File: src/rtl/saturn_bus_sequencer.sv
// saturn_bus_sequencer
// Buffers command/data nibbles from the control unit in a FIFO, drives one bus
// transfer per 4-phase cycle and runs counted read bursts, returning captured
// nibbles as one-clock strobes. Writes always win over pending reads.
// Optional feature: define SATURN_BUS_LOOPBACK_CHECK_EN to compare the bus input
// against the driven nibble during a write and flag a mismatch on o_error.
module saturn_bus_sequencer #(
    parameter int DEPTH   = 16,
    parameter int DATA_W  = 4,
    parameter int RDCNT_W = 5
) (
    input  logic                   i_clk,
    input  logic                   i_reset_n,
    input  logic                   i_clk_en,
    input  logic                   i_debug_hold,
    input  logic [3:0]             i_phases,
    input  logic                   i_push,
    input  logic                   i_push_cmd,
    input  logic [DATA_W-1:0]      i_push_data,
    output logic                   o_full,
    output logic [$clog2(DEPTH):0] o_level,
    input  logic                   i_rd_start,
    input  logic [RDCNT_W-1:0]     i_rd_count,
    output logic                   o_rd_valid,
    output logic [DATA_W-1:0]      o_rd_data,
    output logic                   o_busy,
    output logic                   o_error,
    output logic                   o_bus_clk_en,
    output logic                   o_bus_is_data,
    output logic [DATA_W-1:0]      o_bus_nibble_out,
    input  logic [DATA_W-1:0]      i_bus_nibble_in
);

    localparam int PTR_W = $clog2(DEPTH);
    localparam int LVL_W = PTR_W + 1;

    localparam logic [3:0] PH_DRIVE   = 4'b0001;
    localparam logic [3:0] PH_CAPTURE = 4'b0010;
    localparam logic [3:0] PH_SETTLE  = 4'b0100;

    typedef enum logic [1:0] {
        IDLE  = 2'd0,
        WRITE = 2'd1,
        READ  = 2'd2
    } state_t;

    typedef struct packed {
        logic              cmd;
        logic [DATA_W-1:0] data;
    } entry_t;

    entry_t             mem [DEPTH];
    logic [PTR_W-1:0]   wr_ptr;
    logic [PTR_W-1:0]   rd_ptr;
    logic [LVL_W-1:0]   level;
    logic [RDCNT_W-1:0] rd_cnt;
    state_t             state;
    state_t             state_next;

    logic advance;
    logic empty;
    logic full;
    logic start_write;
    logic start_read;
    logic capture;
    logic settle;
    logic push_ok;
    logic push_drop;
    logic rd_load;
    logic rd_bad;
    logic loop_err;
    entry_t head;

    // Bus and state activity need advance; pushes and read starts only need the clock enable.
    assign advance   = i_clk_en && !i_debug_hold;
    assign empty     = (level == '0);
    assign full      = (level == LVL_W'(DEPTH));
    assign head      = mem[rd_ptr];
    assign settle    = advance && (i_phases == PH_SETTLE);
    assign push_ok   = i_clk_en && i_push && (!full || start_write);
    assign push_drop = i_clk_en && i_push && full && !start_write;
    assign rd_load   = i_clk_en && i_rd_start && (rd_cnt == '0) && (i_rd_count != '0);
    assign rd_bad    = i_clk_en && i_rd_start && (rd_cnt != '0);
    assign o_full    = full;
    assign o_level   = level;

`ifdef SATURN_BUS_LOOPBACK_CHECK_EN
    assign loop_err = advance && (i_phases == PH_CAPTURE) && (state == WRITE)
                      && (i_bus_nibble_in != o_bus_nibble_out);
`else
    assign loop_err = 1'b0;
`endif

    // State register.
    always_ff @(posedge i_clk or negedge i_reset_n) begin
        if (!i_reset_n) state <= IDLE;
        else            state <= state_next;
    end

    // Next-state logic: choose the transfer at phase 0001, close it at phase 0010.
    always_comb begin
        // NOTE: every output of this block gets a default first so no path can infer a latch.
        state_next  = state;
        start_write = 1'b0;
        start_read  = 1'b0;
        capture     = 1'b0;
        if (advance && (i_phases == PH_DRIVE)) begin
            if (!empty) begin
                state_next  = WRITE;
                start_write = 1'b1;
            end else if (rd_cnt != '0) begin
                state_next = READ;
                start_read = 1'b1;
            end else begin
                state_next = IDLE;
            end
        end else if (advance && (i_phases == PH_CAPTURE)) begin
            state_next = IDLE;
            capture    = (state == READ);
        end
    end

    // FIFO storage write port.
    // NOTE: storage has no reset; the pointers and level alone define which entries are valid.
    always_ff @(posedge i_clk) begin
        if (push_ok) mem[wr_ptr] <= '{cmd: i_push_cmd, data: i_push_data};
    end

    // FIFO pointers and occupancy; a simultaneous push and pop leaves the level unchanged.
    always_ff @(posedge i_clk or negedge i_reset_n) begin
        if (!i_reset_n) begin
            wr_ptr <= '0;
            rd_ptr <= '0;
            level  <= '0;
        end else begin
            if (push_ok)     wr_ptr <= wr_ptr + 1'b1;
            if (start_write) rd_ptr <= rd_ptr + 1'b1;
            case ({push_ok, start_write})
                2'b10:   level <= level + 1'b1;
                2'b01:   level <= level - 1'b1;
                default: level <= level;
            endcase
        end
    end

    // Read-burst counter: loaded only when idle, decremented on each captured nibble.
    always_ff @(posedge i_clk or negedge i_reset_n) begin
        if (!i_reset_n)   rd_cnt <= '0;
        else if (rd_load) rd_cnt <= i_rd_count;
        else if (capture) rd_cnt <= rd_cnt - 1'b1;
    end

    // Registered bus, read-return and status outputs.
    always_ff @(posedge i_clk or negedge i_reset_n) begin
        if (!i_reset_n) begin
            o_bus_clk_en     <= 1'b0;
            o_bus_is_data    <= 1'b0;
            o_bus_nibble_out <= '0;
            o_rd_valid       <= 1'b0;
            o_rd_data        <= '0;
            o_busy           <= 1'b0;
            o_error          <= 1'b0;
        end else begin
            o_rd_valid <= 1'b0;
            if (start_write) begin
                o_bus_clk_en     <= 1'b1;
                o_bus_is_data    <= !head.cmd;
                o_bus_nibble_out <= head.data;
            end else if (start_read) begin
                o_bus_clk_en  <= 1'b1;
                o_bus_is_data <= 1'b1;
            end else if (advance && (i_phases == PH_CAPTURE)) begin
                o_bus_clk_en <= 1'b0;
            end
            if (capture) begin
                o_rd_data  <= i_bus_nibble_in;
                o_rd_valid <= 1'b1;
            end
            if (push_drop || rd_bad || loop_err) o_error <= 1'b1;
            if (push_ok || rd_load) begin
                o_busy <= 1'b1;
            end else if (settle && empty && (rd_cnt == '0) && !o_bus_clk_en) begin
                o_busy <= 1'b0;
            end
        end
    end

endmodule
File: config.mk
export PLATFORM = asap7
export DESIGN_NAME = saturn_bus_sequencer
export DESIGN_NICKNAME = d
export VERILOG_FILES = /design/src/rtl/saturn_bus_sequencer.sv
export SDC_FILE = /design/constraint.sdc
export NUM_CORES = 1
export LEC_CHECK = 0
export ABC_AREA = 1
export BUFFER_PORTS_ARGS = -buffer_cell BUFx2_ASAP7_75t_R
export CAP_MARGIN = 10
export CORE_UTILIZATION = 45
export CORNER = WC
export CTS_BUF_LIST = BUFx2_ASAP7_75t_R
export DETAILED_ROUTE_END_ITERATION = 12
export SETUP_SLACK_MARGIN = 40.0
export SLEW_MARGIN = 25
export SYNTH_ARGS = -nofsm -noshare
export SYNTH_HDL_FRONTEND = slang
export SYNTH_SLANG_ARGS = --single-unit
File: constraint.sdc
# times in ps, capacitances in fF
create_clock -name i_clk -period 1519 [get_ports i_clk]
set_clock_uncertainty 15 [all_clocks]
set_input_delay 75.95 -clock i_clk [delete_from_list [all_inputs] [get_ports i_clk]]
set_output_delay 75.95 -clock i_clk [all_outputs]
set_load 0.5 [all_outputs]
After elaboration in Yosys (flattened, before gate mapping) --
Memory sizes are Yosys's and may differ from the RTL's. Cells that the tools add are included.
Word-level totals: flip-flop bits (word level) 33, bits in writable memories 80, output and inout bits 19, word-level logic and storage cells 82, memories kept 1
Operators by class: add/subtract/negate cells 5, equal/unequal tests 7, mux-type cells 24, reduce and logical (&&, ||, !) cells 33
Memory list:
- mem | depth 16, width 5, read ports 1, clocked after Yosys merged registers in 0, wr ports 1, RTL line 52 | entry_t mem [DEPTH];
Operator list (number):
- $mux W1 | 17
- $logic_and A1 B1 Y1 | 15
- $logic_not A5 Y1 | 2
- $mux W5 | 2
- $pmux W5 S2 | 1
- $reduce_bool A2 Y1 | 5
- $reduce_bool A5 Y1 | 2
- $sub A5 B1 Y5 const B | 2
- $add A4 B1 Y4 const B | 2
- $mux W2 | 4
- $add A5 B1 Y5 const B | 1
- $eq A5 B5 Y1 const B | 1
- $logic_not A1 Y1 | 5
- $eq A2 B2 Y1 const B | 2
- $eq A4 B1 Y1 const B | 1
- $eq A4 B2 Y1 const B | 1
- $eq A4 B3 Y1 const B | 1
- $logic_or A1 B1 Y1 | 3
- $reduce_bool A3 Y1 | 1
- $eq A2 B1 Y1 const B | 1

Logic depth before layout (Yosys ltp) --
Gate-level depths: netlist (run 1).
depth in word-level cells 8, depth in mapped cells 13

Least setup slack after synthesis (run 1) --
Ideal clock, no wire load.
path kind flip-flop to flip-flop, start point register level[3] (netlist: o_level[3]), end point register level[3] (netlist: o_level[3]), setup time 36.4 ps, arrival time 569.1 ps, slack 898.5 ps, cell stages (with the launch flop) 14, path buffers 1, clock period less this slack 620.5 ps, cells stage by stage DFFASRHQNx1 NAND2x2 NOR2x1 NAND2x1 NAND2x2 BUFx3 NOR2x1 FAx1 INVx1 FAx1 OAI21x1 INVx1 OAI21x1 NAND2x1
On the way: longest elaborated chain between the ends 7, elaborated cells on any way between the ends 13, classes of those cells add/sub (2); eq/ne (3); mux (3); reduce/logical (5)
RTL lines:
- start, declared | RTL line 55 | logic [LVL_W-1:0] level;
- start signal, assigned | RTL line 139 | 2'b10: level <= level + 1'b1;
- start signal, assigned | RTL line 140 | 2'b01: level <= level - 1'b1;
- start signal, assigned | RTL line 141 | default: level <= level;
- $logic_not A5 Y1 | RTL line 76 | assign empty = (level == '0);
- $mux W1 | RTL line 108 | if (!empty) begin
- $mux W1 | RTL line 107 | if (advance && (i_phases == PH_DRIVE)) begin
- $logic_or A1 B1 Y1 | RTL line 80 | assign push_ok = i_clk_en && i_push && (!full || start_write);
- $logic_and A1 B1 Y1 | RTL line 80
- $eq A2 B1 Y1 / $eq A2 B2 Y1 (equally long branches) | RTL line 138 | case ({push_ok, start_write})
- $pmux W5 S2 / $reduce_bool A2 Y1 (equally long branches)
Several ways; a longest one is shown, not always the timed one. A chain may end at the register's enable or synchronous reset.

Worst setup path in the final report (run 1) --
Same ends and word-level chain as after synthesis.

==> results of run 1 <==
-- critical path, delay by kind of cell, from the launching register on --
kind	cells	cell delay, ps
fa+ha+maj	2	115
compound gates	2	61
simple gates	6	260
buf+inv	2	64
flops	1	121
-- cell families after synthesis --
family	share of synthesized area, %
buf+inv	9.544
other cells	0.04733
compound gates	32.80
flops	38.78
xor+xnor	1.735
fa+ha+maj	0.4417
simple gates	16.66
-- per-stage QoR --
| stage | worst slack, ps | cell area [sq um] | hold slack [ps] | std cells | util, % |
|---|---|---|---|---|---|
| after floorplan | 898.5 | 93.82 | 32.70 | 755 | - |
| after global placement | 854.5 | 97.89 | 73.77 | 875 | 48.91 |
| after detailed placement | 836.6 | 97.90 | 74.47 | 875 | 48.91 |
| after CTS | 856.7 | 102.0 | 1.310 | 931 | 50.95 |
| after global routing | 828.9 | 102.9 | 0.1038 | 942 | 51.42 |
| final | 859.1 | 102.9 | 10.36 | 942 | 51.42 |
-- power by group through the flow --
stage          combinational (mW)  clock [mW]  sequential, mW
4_1_cts                     0.163      0.0401           0.136
3_5_place_dp                0.162           0           0.139
6_report                    0.164      0.0394           0.135
5_1_grt                     0.174      0.0425           0.137
2_1_floorplan               0.144           0           0.134
3_3_place_gp                0.160           0           0.138
-- metal layers --
layer	share of wire [%]	wire [microns]	track usage [%]	vias up
M7	0	0	0	-
M6	0	0	0	0
M5	1.4	25	1.585	0
M4	6.9	127	2.490	28
M3	51	946	18.30	224
M2	40	747	20.16	3510
M1	-	-	-	2491
-- sequential cells by signal, summed over array words and instances (netlist names) --
signal,flops
mem,80
o_level,5
rd_cnt,5
o_bus_nibble_out,4
o_rd_data,4
rd_ptr,4
wr_ptr,4
state,2
o_bus_clk_en,1
o_bus_is_data,1
o_busy,1
o_error,1
o_rd_valid,1
-- what timing repair did --
| item | 4_1_cts | 5_1_grt |
|---|---|---|
| setup buffers | 0 | 0 |
| gates resized for setup | 0 | 0 |
| hold endpoints to repair | 56 | 7 |
| hold buffers | 24 | 7 |
-- cells in the mapped netlist (3+ instances only) --
master         n
OAI21x1      161
INVx1        129
DFFHQNx1      80
NAND2x1       52
AO21x1        51
NOR2x1        50
BUFx2         36
AOI21x1       33
DFFASRHQNx1   33
OA21x2        12
OR3x1         12
OR2x2         10
NAND2x2        8
XOR2x2         8
AND2x2         7
AND3x1         6
AOI221x1       5
NAND3x1        4
NOR3x2         3
-- how the worst max path moves through the flow --
stage / slack, ps / end / depth (start not counted) / from
after detailed placement: 837 / o_level[3] / 13 / i_phases[2]
after global routing: 829 / o_level[3] / 12 / o_level[3]
after CTS: 857 / o_level[3] / 12 / o_level[3]
after floorplan: 898 / o_level[3] / 13 / o_level[3]
final: 859 / o_level[3] / 12 / o_level[3]
after global placement: 855 / o_level[3] / 13 / i_phases[2]
-- layout make-up --
class / count / area (sq um)
timing repair buffer: 91 / 6.794
sequential: 113 / 35.84
tie: 33 / 1.443
inverter: 131 / 5.774
multi-input combinational: 438 / 47.72
tap: 104 / 3.033
fill: 1082 / 97.23
clock buffer: 19 / 1.385
clock inverter: 13 / 0.9331
==> qor.txt, run 1 <==
Die ar.: 266.7 sq um
Synthesized area: 92.42 sq um
Switch share: 42.91%
CTS Buf Count: 17
Final-report setup violation count: 0
Pwr Total: 339.1 uW
Psw: 145.5 uW
First-pass GRT wire length: 2954 microns
Hold Startpoint: i_rd_count[1]
Slew margin rel.: 29.41%
CTS sink count: 113
CTS tree: built
CTS clk-pin slew, worst paths: 50 ps
Vias: 6253
Fin. Hold Viols: 0
Synth area leader: DFFHQNx1
Port buffer count: 42
Post-synth cell types: 36
Critical path type: reg -> reg
Routability cong.: 0.5516
Drc violations: 0
Ys Warns: 1
Hold Path Sink: rd_cnt[1]
Worst Path Required: 1606 ps
Synth top area cells: DFFHQNx1, OAI21x1, DFFASRHQNx1, INVx1, NAND2x1
Worst R2R Setup Slack: 859 ps
Detail Route Antenna Nets: 0
Core area: 200.2 sq um
Sequential area share after synthesis: 38.78%
HP Class: in -> reg
Highest clock rate: 1.515 GHz
Slew Limit Fails: 0
Synthesis-to-layout area growth: 11.36%
GRT overflow: 0
DR pass1 iterations: 4
RSZ-0062 raised after global routing: no
Crit path arrival time: 747 ps
HPWL after DPL: 1354 microns
WL per Instance: 1.961 microns
Status: completed
Final WL: 1847 microns
Layout cell share with drive strength beyond 1: 21.36%
Clk pwr share: 11.6%
Slowest cell on crit path: DFFASRHQNx1
Min-Delay Path Depth: 6
Die Span X: 16.33 microns
Startpoint type of the worst setup path: register
R2R depth: 12
Comb pwr share: 48.5%
Row count: 52
Synth Flop Type: DFFHQNx1
Cell-internal power: 192.6 uW
CTS root buf: BUFx2
Gate Count Post-Synth: 723
H-Tree Level Count: 4
Most frequent cells in the layout: OAI21x1, INVx1, BUFx2
Vias in the first global route: 5800
Sequential share of power: 39.9%
Initial Utilization: 46.18%
Final worst path period share: 43.45%
Pwr dens: 3295 nW/um^2
Largest net degree at the start of global routing: 42
Crit end category: register
Reg2reg end: o_level[3]
Async SR Flop Fraction: 29.20%
Post-synth top area share: 25.24%
P_leak: 1050 nW
# Max-Cap Violations: 0
Via density: 6.638
N_diodes: 0
Clock Path Buffers: 2
Worst-Skew Late Latency: 125 ps
Slew @ Worst Pin: 225.9 ps
CP peak stage delay: 121 ps
Detailed Route Iter0 Violations: 106
Commonest non-fill, non-tap cell in the layout: OAI21x1
Die height: 16.33 microns
Synthesized area per cell: 0.1278 sq um
Io pins: 43
Worst-path cell chain: NAND2x2, NOR2x1, NAND2x1, NAND2x2, NOR2x1, FAx1, INVx1, FAx1, OAI21x1, INVx1, OAI21x1, NAND2x1
Minimum clock period: 659.9 ps
GRT Util Overall: 8.784%
Fin nets: 851
Synthesis-stage register bit count: 113
Worst-path fanout max: 14
Reg2reg start: o_level[3]
Total Neg Setup Slack: 0 ps
Maximum VDD drop: 0.8234 mV
Power figures use the tool's default switching activity.
==> inputs of run 2 (changes only) <==
Clock period 1519 ps to 610 ps, I/O delays scaled along.
==> run 2 against run 1 <==
  * First-iteration DRC count down 16%
  * Global-route usage up 0.13 points
  * Largest power group unchanged
  * Die area unchanged
  * Core utilization up 3.2 points
  * Worst hold slack worse by 3.5 ps
  * Critical path depth unchanged
  * Via count up 6.2%
  * Flip-flop and latch count unchanged
  * Wire length up 2.4%
  * Maximum frequency up 19%
  * Register-to-register slack worse by 800 ps
==> qor.txt, run 2 (synthesized netlist as in run 1, its figures left out) <==
Initial Utilization: 46.18% (unchanged)
CTS sink count: 113 (unchanged)
Final hold slack: 6.832 ps (-3.525 ps)
Minimum clock period: 554.8 ps (-105.2 ps)
Critical path type: reg -> reg
Commonest non-fill, non-tap cell in the layout: BUFx2
RSZ-0062 raised after global routing: yes
Slew @ Worst Pin: 222.2 ps (-3.681 ps)
HPWL after DPL: 1376 microns (+1.6%)
GRT Util Overall: 8.910% (+0.13 points)
Clk pwr share: 12.5% (+0.9 points)
Maximum VDD drop: 2.379 mV (+190%)
Layout cell share with drive strength beyond 1: 28.15% (+6.8 points)
Slowest cell on crit path: DFFASRHQNx1
Min-Delay Path Depth: 5 (-1)
Die Span X: 16.33 microns (unchanged)
# Max-Cap Violations: 0 (unchanged)
R2R depth: 12 (unchanged)
Max FFs per register: 80 (unchanged)
Switch share: 43.24% (+0.33 points)
N_diodes: 0 (unchanged)
Worst-path fanout max: 3 (-11)
Worst R2R Setup Slack: 55 ps (-804 ps)
Core area: 200.2 sq um (unchanged)
Sequential share of power: 38.1% (-1.8 points)
Pwr dens: 7996 nW/um^2 (+140%)
Slew margin rel.: 30.56% (+1.2 points)
Reg2reg start: o_level[0]
First-pass GRT wire length: 3022 microns (+2.3%)
HP Class: in -> reg
CP top delay family: simple AND/OR/NAND/NOR gates
Detail Route Antenna Nets: 0 (unchanged)
Worst-path cell chain: NAND2x2, NOR2x1, NAND2x1, NAND2x2, NOR2x2, FAx1, INVx1, FAx1, BUFx3, AOI21x1, OAI21x1, NAND2x1
H-Tree Level Count: 4 (unchanged)
Synthesis-to-layout area growth: 18.30%
CTS root buf: BUFx2
Cell-internal power: 495.1 uW (+160%)
CTS clk-pin slew, worst paths: 58 ps (+8 ps)
DR pass1 iterations: 3 (-1)
Psw: 378.1 uW (+160%)
Vias: 6642 (+6.2%)
Vias in the first global route: 6138 (+5.8%)
Worst-Skew Late Latency: 128 ps (+4 ps)
Highest clock rate: 1.803 GHz (+19%)
Crit end category: register
Via density: 6.531 (-1.6%)
Hold Path Sink: o_bus_clk_en
Startpoint type of the worst setup path: register
Final worst path period share: 90.95% (+48 points)
Fin. Hold Viols: 0 (unchanged)
Status: completed
Clock Path Buffers: 2 (unchanged)
Detailed Route Iter0 Violations: 89 (-16%)
Routability cong.: 0.5620 (+1.9%)
Final WL: 1892 microns (+2.4%)
Crit path buffers/inverters: 2 (unchanged)
Total Neg Setup Slack: 0 ps (unchanged)
GRT overflow: 0 (unchanged)
Drc violations: 0 (unchanged)
Hold Startpoint: i_phases[2]
Fin nets: 926 (+8.8%)
Reg2reg end: o_level[3]
WL per Instance: 1.860 microns (-5.1%)
Most frequent cells in the layout: BUFx2, OAI21x1, INVx1
Row count: 52 (unchanged)
CP peak stage delay: 125 ps (+4 ps)
Io pins: 43 (unchanged)
Reg with most FFs: mem
Slew Limit Fails: 0 (unchanged)
Die height: 16.33 microns (unchanged)
Crit path arrival time: 646 ps (-100 ps)
Pwr Total: 874.3 uW (+160%)
Largest net degree at the start of global routing: 34 (-19%)
CTS tree: built
Port buffer count: 42 (unchanged)
Worst Path Required: 702 ps (-904 ps)
P_leak: 1169 nW (+11%)
Die ar.: 266.7 sq um (unchanged)
Final-report setup violation count: 0 (unchanged)
CTS Buf Count: 17 (unchanged)
Comb pwr share: 49.4% (+0.9 points)
run 2: changes by cell type in the layout (fill, tap and decap cells not counted), moves of 2 or more:
| cell | delta |
|---|---|
| BUFx2 | +65 |
| INVx2 | -6 |
| BUFx6f | +4 |
| INVx6 | +4 |
| BUFx3 | +3 |
| INVx4 | +3 |
| NOR2x1 | -2 |
| NOR2x2 | +2 |
run 2: tightest hold or removal path, stage by stage:
cell	delay [ps]
BUFx2	23
NOR2x1	21
INVx1	29
NOR3x2	36
AO22x1	38
run 2: worst max path at each step:
stage	startpoint	end	slack (ps)	cells past startpoint
after CTS	o_level[2]	o_level[3]	42	12
final	o_level[0]	o_level[3]	55	12
after global routing	o_level[0]	o_level[3]	37	12
after detailed placement	o_level[3]	o_level[3]	41	12
after global placement	o_level[3]	o_level[3]	52	12
after floorplan	o_level[3]	o_level[3]	21	13
run 2: power groups by stage:
stage / sequential [mW] / clock (mW) / combinational (mW)
global route: 0.337 / 0.117 / 0.457
CTS: 0.333 / 0.111 / 0.424
detailed placement: 0.341 / 0 / 0.410
finish: 0.333 / 0.110 / 0.432
floorplan: 0.334 / 0 / 0.358
global placement: 0.340 / 0 / 0.406
run 2: final cells by class:
class	count	area, sq um
clock inverters	15	1.385
flip-flops and latches	113	35.84
clock buffers	17	1.239
well taps	104	3.033
multi-input cells	438	47.90
inverters	131	5.774
repair buffers	166	12.73
fillers	1084	90.82
tie cells	33	1.443
run 2: per-stage QoR:
stage	std cells	setup slack [ps]	cell area (sq um)	util (%)
floorplan	755	21.17	93.94	-
global placement	883	51.86	98.69	49.31
detailed placement	885	41.35	98.97	49.45
CTS	1002	42.06	107.8	53.85
global route	1017	36.56	109.3	54.63
finish	1017	55.22	109.3	54.63
run 2: repair_timing:
item                                    CTS  global route
hold buffers                             84             4
endpoints found under the setup margin    1             4
setup buffers                             1             5
hold endpoints to repair                 94             6
pin swaps                                 0             2
gates resized for setup                   0             2
run 2: layer usage:
layer	GRT usage [%]	share of wire, %	wire length [microns]	vias up
M3	18.40	51	965	279
M7	0	0	0	-
M1	-	-	-	2640
M6	0	0	0	0
M5	2.477	2.2	42	0
M4	1.838	6.9	131	36
M2	20.49	40	754	3687
==> inputs of run 3 (changes only) <==
Settings changed: ABC_AREA 1 to unset.
==> run 3 against run 2 <==
  * Register-to-register slack improved by 12 ps
  * Highest routed layer unchanged
  * Power shrank 11%
  * Setup slack improved by 12 ps
  * Final area shrank 14%
  * Flip-flop and latch count unchanged
  * Synthesized cell count shrank 14%
  * Count of clock-buffer cells in the layout up 3
==> qor.txt, run 3 <==
HPWL after DPL: 1109 microns (-19%)
Final-report setup violation count: 0 (unchanged)
M4 GRT Util: 2.344% (+0.51 points)
Sequential share of power: 46.9% (+8.8 points)
Worst-path cell chain: AND5x2, NOR2x1, AND2x2, FAx1, INVx1, FAx1, INVx1, OR3x1, AO22x2, XNOR2x1
GRT Util Overall: 8.293% (-0.62 points)
RSZ-0062 raised after global routing: no
Slew @ Worst Pin: 187.1 ps (-35.11 ps)
CTS root buf: BUFx2
Detail Route Antenna Nets: 0 (unchanged)
Worst Path Required: 684 ps (-18 ps)
Sequential area share after synthesis: 43.34% (+4.6 points)
Layout cell share with drive strength beyond 1: 33.91% (+5.8 points)
N_diodes: 0 (unchanged)
Final worst path period share: 88.92% (-2.0 points)
Vias in the first global route: 5284 (-14%)
R2R depth: 10 (-2)
CTS tree: built
Final WL: 1604 microns (-15%)
Slew Limit Fails: 0 (unchanged)
Pwr dens: 8299 nW/um^2 (+3.8%)
Crit path arrival time: 616 ps (-30 ps)
Largest family of logic cells by synthesized area: simple AND/OR/NAND/NOR gates
Cell-internal power: 516.0 uW (+4.2%)
CTS Buf Count: 17 (unchanged)
Fin. Hold Viols: 0 (unchanged)
M3 Usage GRT: 16.59% (-1.8 points)
Startpoint type of the worst setup path: register
Vias: 5683 (-14%)
P_leak: 961.1 nW (-18%)
Post-synth top cells: DFFHQNx1, NAND2x1, AO21x1
Die ar.: 242.0 sq um (-9.3%)
Final hold slack: 10.70 ps (+3.865 ps)
Via density: 6.639 (+1.7%)
Drc violations: 0 (unchanged)
CP peak stage delay: 115 ps (-10 ps)
Post-synthesis xor/xnor area fraction: 2.980% (+1.2 points)
Routability cong.: 0.5594 (-0.46%)
Cts repair resizes: 0 (unchanged)
Reg with most FFs: mem
Comb pwr share: 41.2% (-8.2 points)
Crit end category: register
Die Span X: 15.56 microns (-4.7%)
Synthesis-to-layout area growth: 13.84%
Critical path type: reg -> reg
Detailed Route Iter0 Violations: 132 (+48%)
Adder-Cell Fraction of Synth Area: 0.4937% (+0.052 points)
Synth top area cells: DFFHQNx1, DFFASRHQNx1, NAND2x1, AO21x1, NOR2x1
Initial Utilization: 46.30% (+0.13 points)
HP Class: in -> reg
Most frequent cell after synthesis: DFFHQNx1
Die height: 15.56 microns (-4.7%)
Port buffer count: 42 (unchanged)
Total Neg Setup Slack: 0 ps (unchanged)
Post-synth cell types: 40 (+11%)
Post-synthesis simple-gate area fraction: 24.49% (+7.8 points)
CTS sink count: 113 (unchanged)
Synthesized area per cell: 0.1327 sq um (+3.8%)
Maximum VDD drop: 2.586 mV (+8.7%)
Worst-Skew Late Latency: 122 ps (-7 ps)
Fin nets: 771 (-17%)
Synthesized area: 82.70 sq um (-11%)
M2 global-route usage: 19.13% (-1.4 points)
Clock Path Buffers: 2 (unchanged)
Min-Delay Path Depth: 4 (-1)
Max FFs per register: 80 (unchanged)
Compound-gate portion of the synthesized area: 20.79% (-12 points)
Largest net degree at the start of global routing: 37 (+8.8%)
Most frequent cells in the layout: BUFx2, DFFHQNx1, NAND2x1
Row count: 49 (-5.8%)
Pwr Total: 781.3 uW (-11%)
Ys Warns: 1 (unchanged)
H-Tree Level Count: 4 (unchanged)
Io pins: 43 (unchanged)
GRT overflow: 0 (unchanged)
Synthesis-stage register bit count: 113 (unchanged)
Minimum clock period: 542.4 ps (-12.37 ps)
Status: completed
Psw: 264.3 uW (-30%)
Commonest non-fill, non-tap cell in the layout: BUFx2
Switch share: 33.83% (-9.4 points)
DR pass1 iterations: 4 (+1)
WL per Instance: 1.874 microns (+0.72%)
Synth Flop Type: DFFHQNx1
Worst-path fanout max: 4 (+1)
Slowest cell on crit path: DFFASRHQNx1
Clk pwr share: 11.9% (-0.6 points)
Async SR Flop Fraction: 29.20% (unchanged)
Post-synth top area share: 28.21% (+3.0 points)
Synth area leader: DFFHQNx1
Most Crowded Layer GR: M2
First-pass GRT wire length: 2571 microns (-15%)
Core area: 178.6 sq um (-11%)
# Max-Cap Violations: 0 (unchanged)
CTS clk-pin slew, worst paths: 48 ps (-11 ps)
Gate Count Post-Synth: 623 (-14%)
Highest clock rate: 1.844 GHz (+2.3%)
Slew margin rel.: 41.53% (+11 points)
## run 3: changes by cell type after synthesis, moves of 13 or more
cell and delta:
AOI21x1 -31, NAND2x1 +25, AO21x1 +23, INVx1 -62
OAI21x1 -160, OA211x2 +43, NOR2x1 +23, BUFx2 -13
## run 3: worst max-delay path: cells and delay by family, from the launching register on
| kind | cells | cell delay (ps) |
|---|---|---|
| and+or+nand+nor | 4 | 177 |
| adders and majority gates | 2 | 86 |
| DFF | 1 | 115 |
| xor gates and xnor gates | 1 | 18 |
| AOI/OAI and AO/OA | 1 | 44 |
| buffers and inverters | 2 | 55 |
## run 3: layout make-up
type / instances / area [sq um]
repair buffers: 110 / 8.340
clock inverters: 12 / 0.7290
well taps: 98 / 2.858
flip-flops and latches: 113 / 35.84
fillers: 946 / 84.46
multi-input cells: 399 / 40.31
tie cells: 33 / 1.443
clock buffers: 20 / 1.458
inverters: 71 / 3.164
## run 3: metal layers
metal	wire length, microns	vias up
M5	49	0
M6	0	0
M4	105	47
M2	653	3125
M7	0	-
M3	794	221
M1	-	2290
## run 3: cells by family (layout without fill, tap and decap cells)
group | count (synthesis) | count (layout)
buffers and inverters | 110 | 213
and+or+nand+nor | 221 | 221
other | 1 | 33
DFF | 113 | 113
AOI/OAI and AO/OA | 161 | 161
adders and majority gates | 2 | 2
xor gates and xnor gates | 15 | 15
## run 3: what timing repair did
item / CTS / global route
setup buffers: 0 / 1
hold endpoints to repair: 127 / 9
endpoints found under the setup margin: 0 / 1
hold buffers: 58 / 2
## run 3: power by group through the flow
stage	Combinational, mW	Sequential [mW]	Clock [mW]
after global placement	0.313	0.374	0
after global routing	0.341	0.372	0.100
after detailed placement	0.315	0.374	0
after floorplan	0.285	0.365	0
final	0.322	0.366	0.0928
after CTS	0.321	0.367	0.0947
## run 3: through the flow
stage | setup WS [ps] | util [%] | std cells | cell area (sq um)
2_1_floorplan | 58.62 | - | 655 | 84.10
3_3_place_gp | 80.89 | 48.79 | 761 | 87.14
3_5_place_dp | 65.20 | 48.79 | 761 | 87.14
4_1_cts | 55.15 | 52.38 | 851 | 93.56
5_1_grt | 40.92 | 52.71 | 856 | 94.14
6_report | 67.58 | 52.71 | 856 | 94.14
## run 3: worst paths after layout
path	startpoint	end	slack (ps)
setup reg to reg	o_level[0]	o_level[3]	68
min in group asynchronous	i_reset_n	o_level[0]	26
setup / recovery	o_level[0]	o_level[3]	68
hold reg to reg	o_bus_is_data	o_bus_is_data	69
hold / removal	i_push_cmd	mem[8][4]	11
max in group asynchronous	i_reset_n	rd_ptr[1]	416
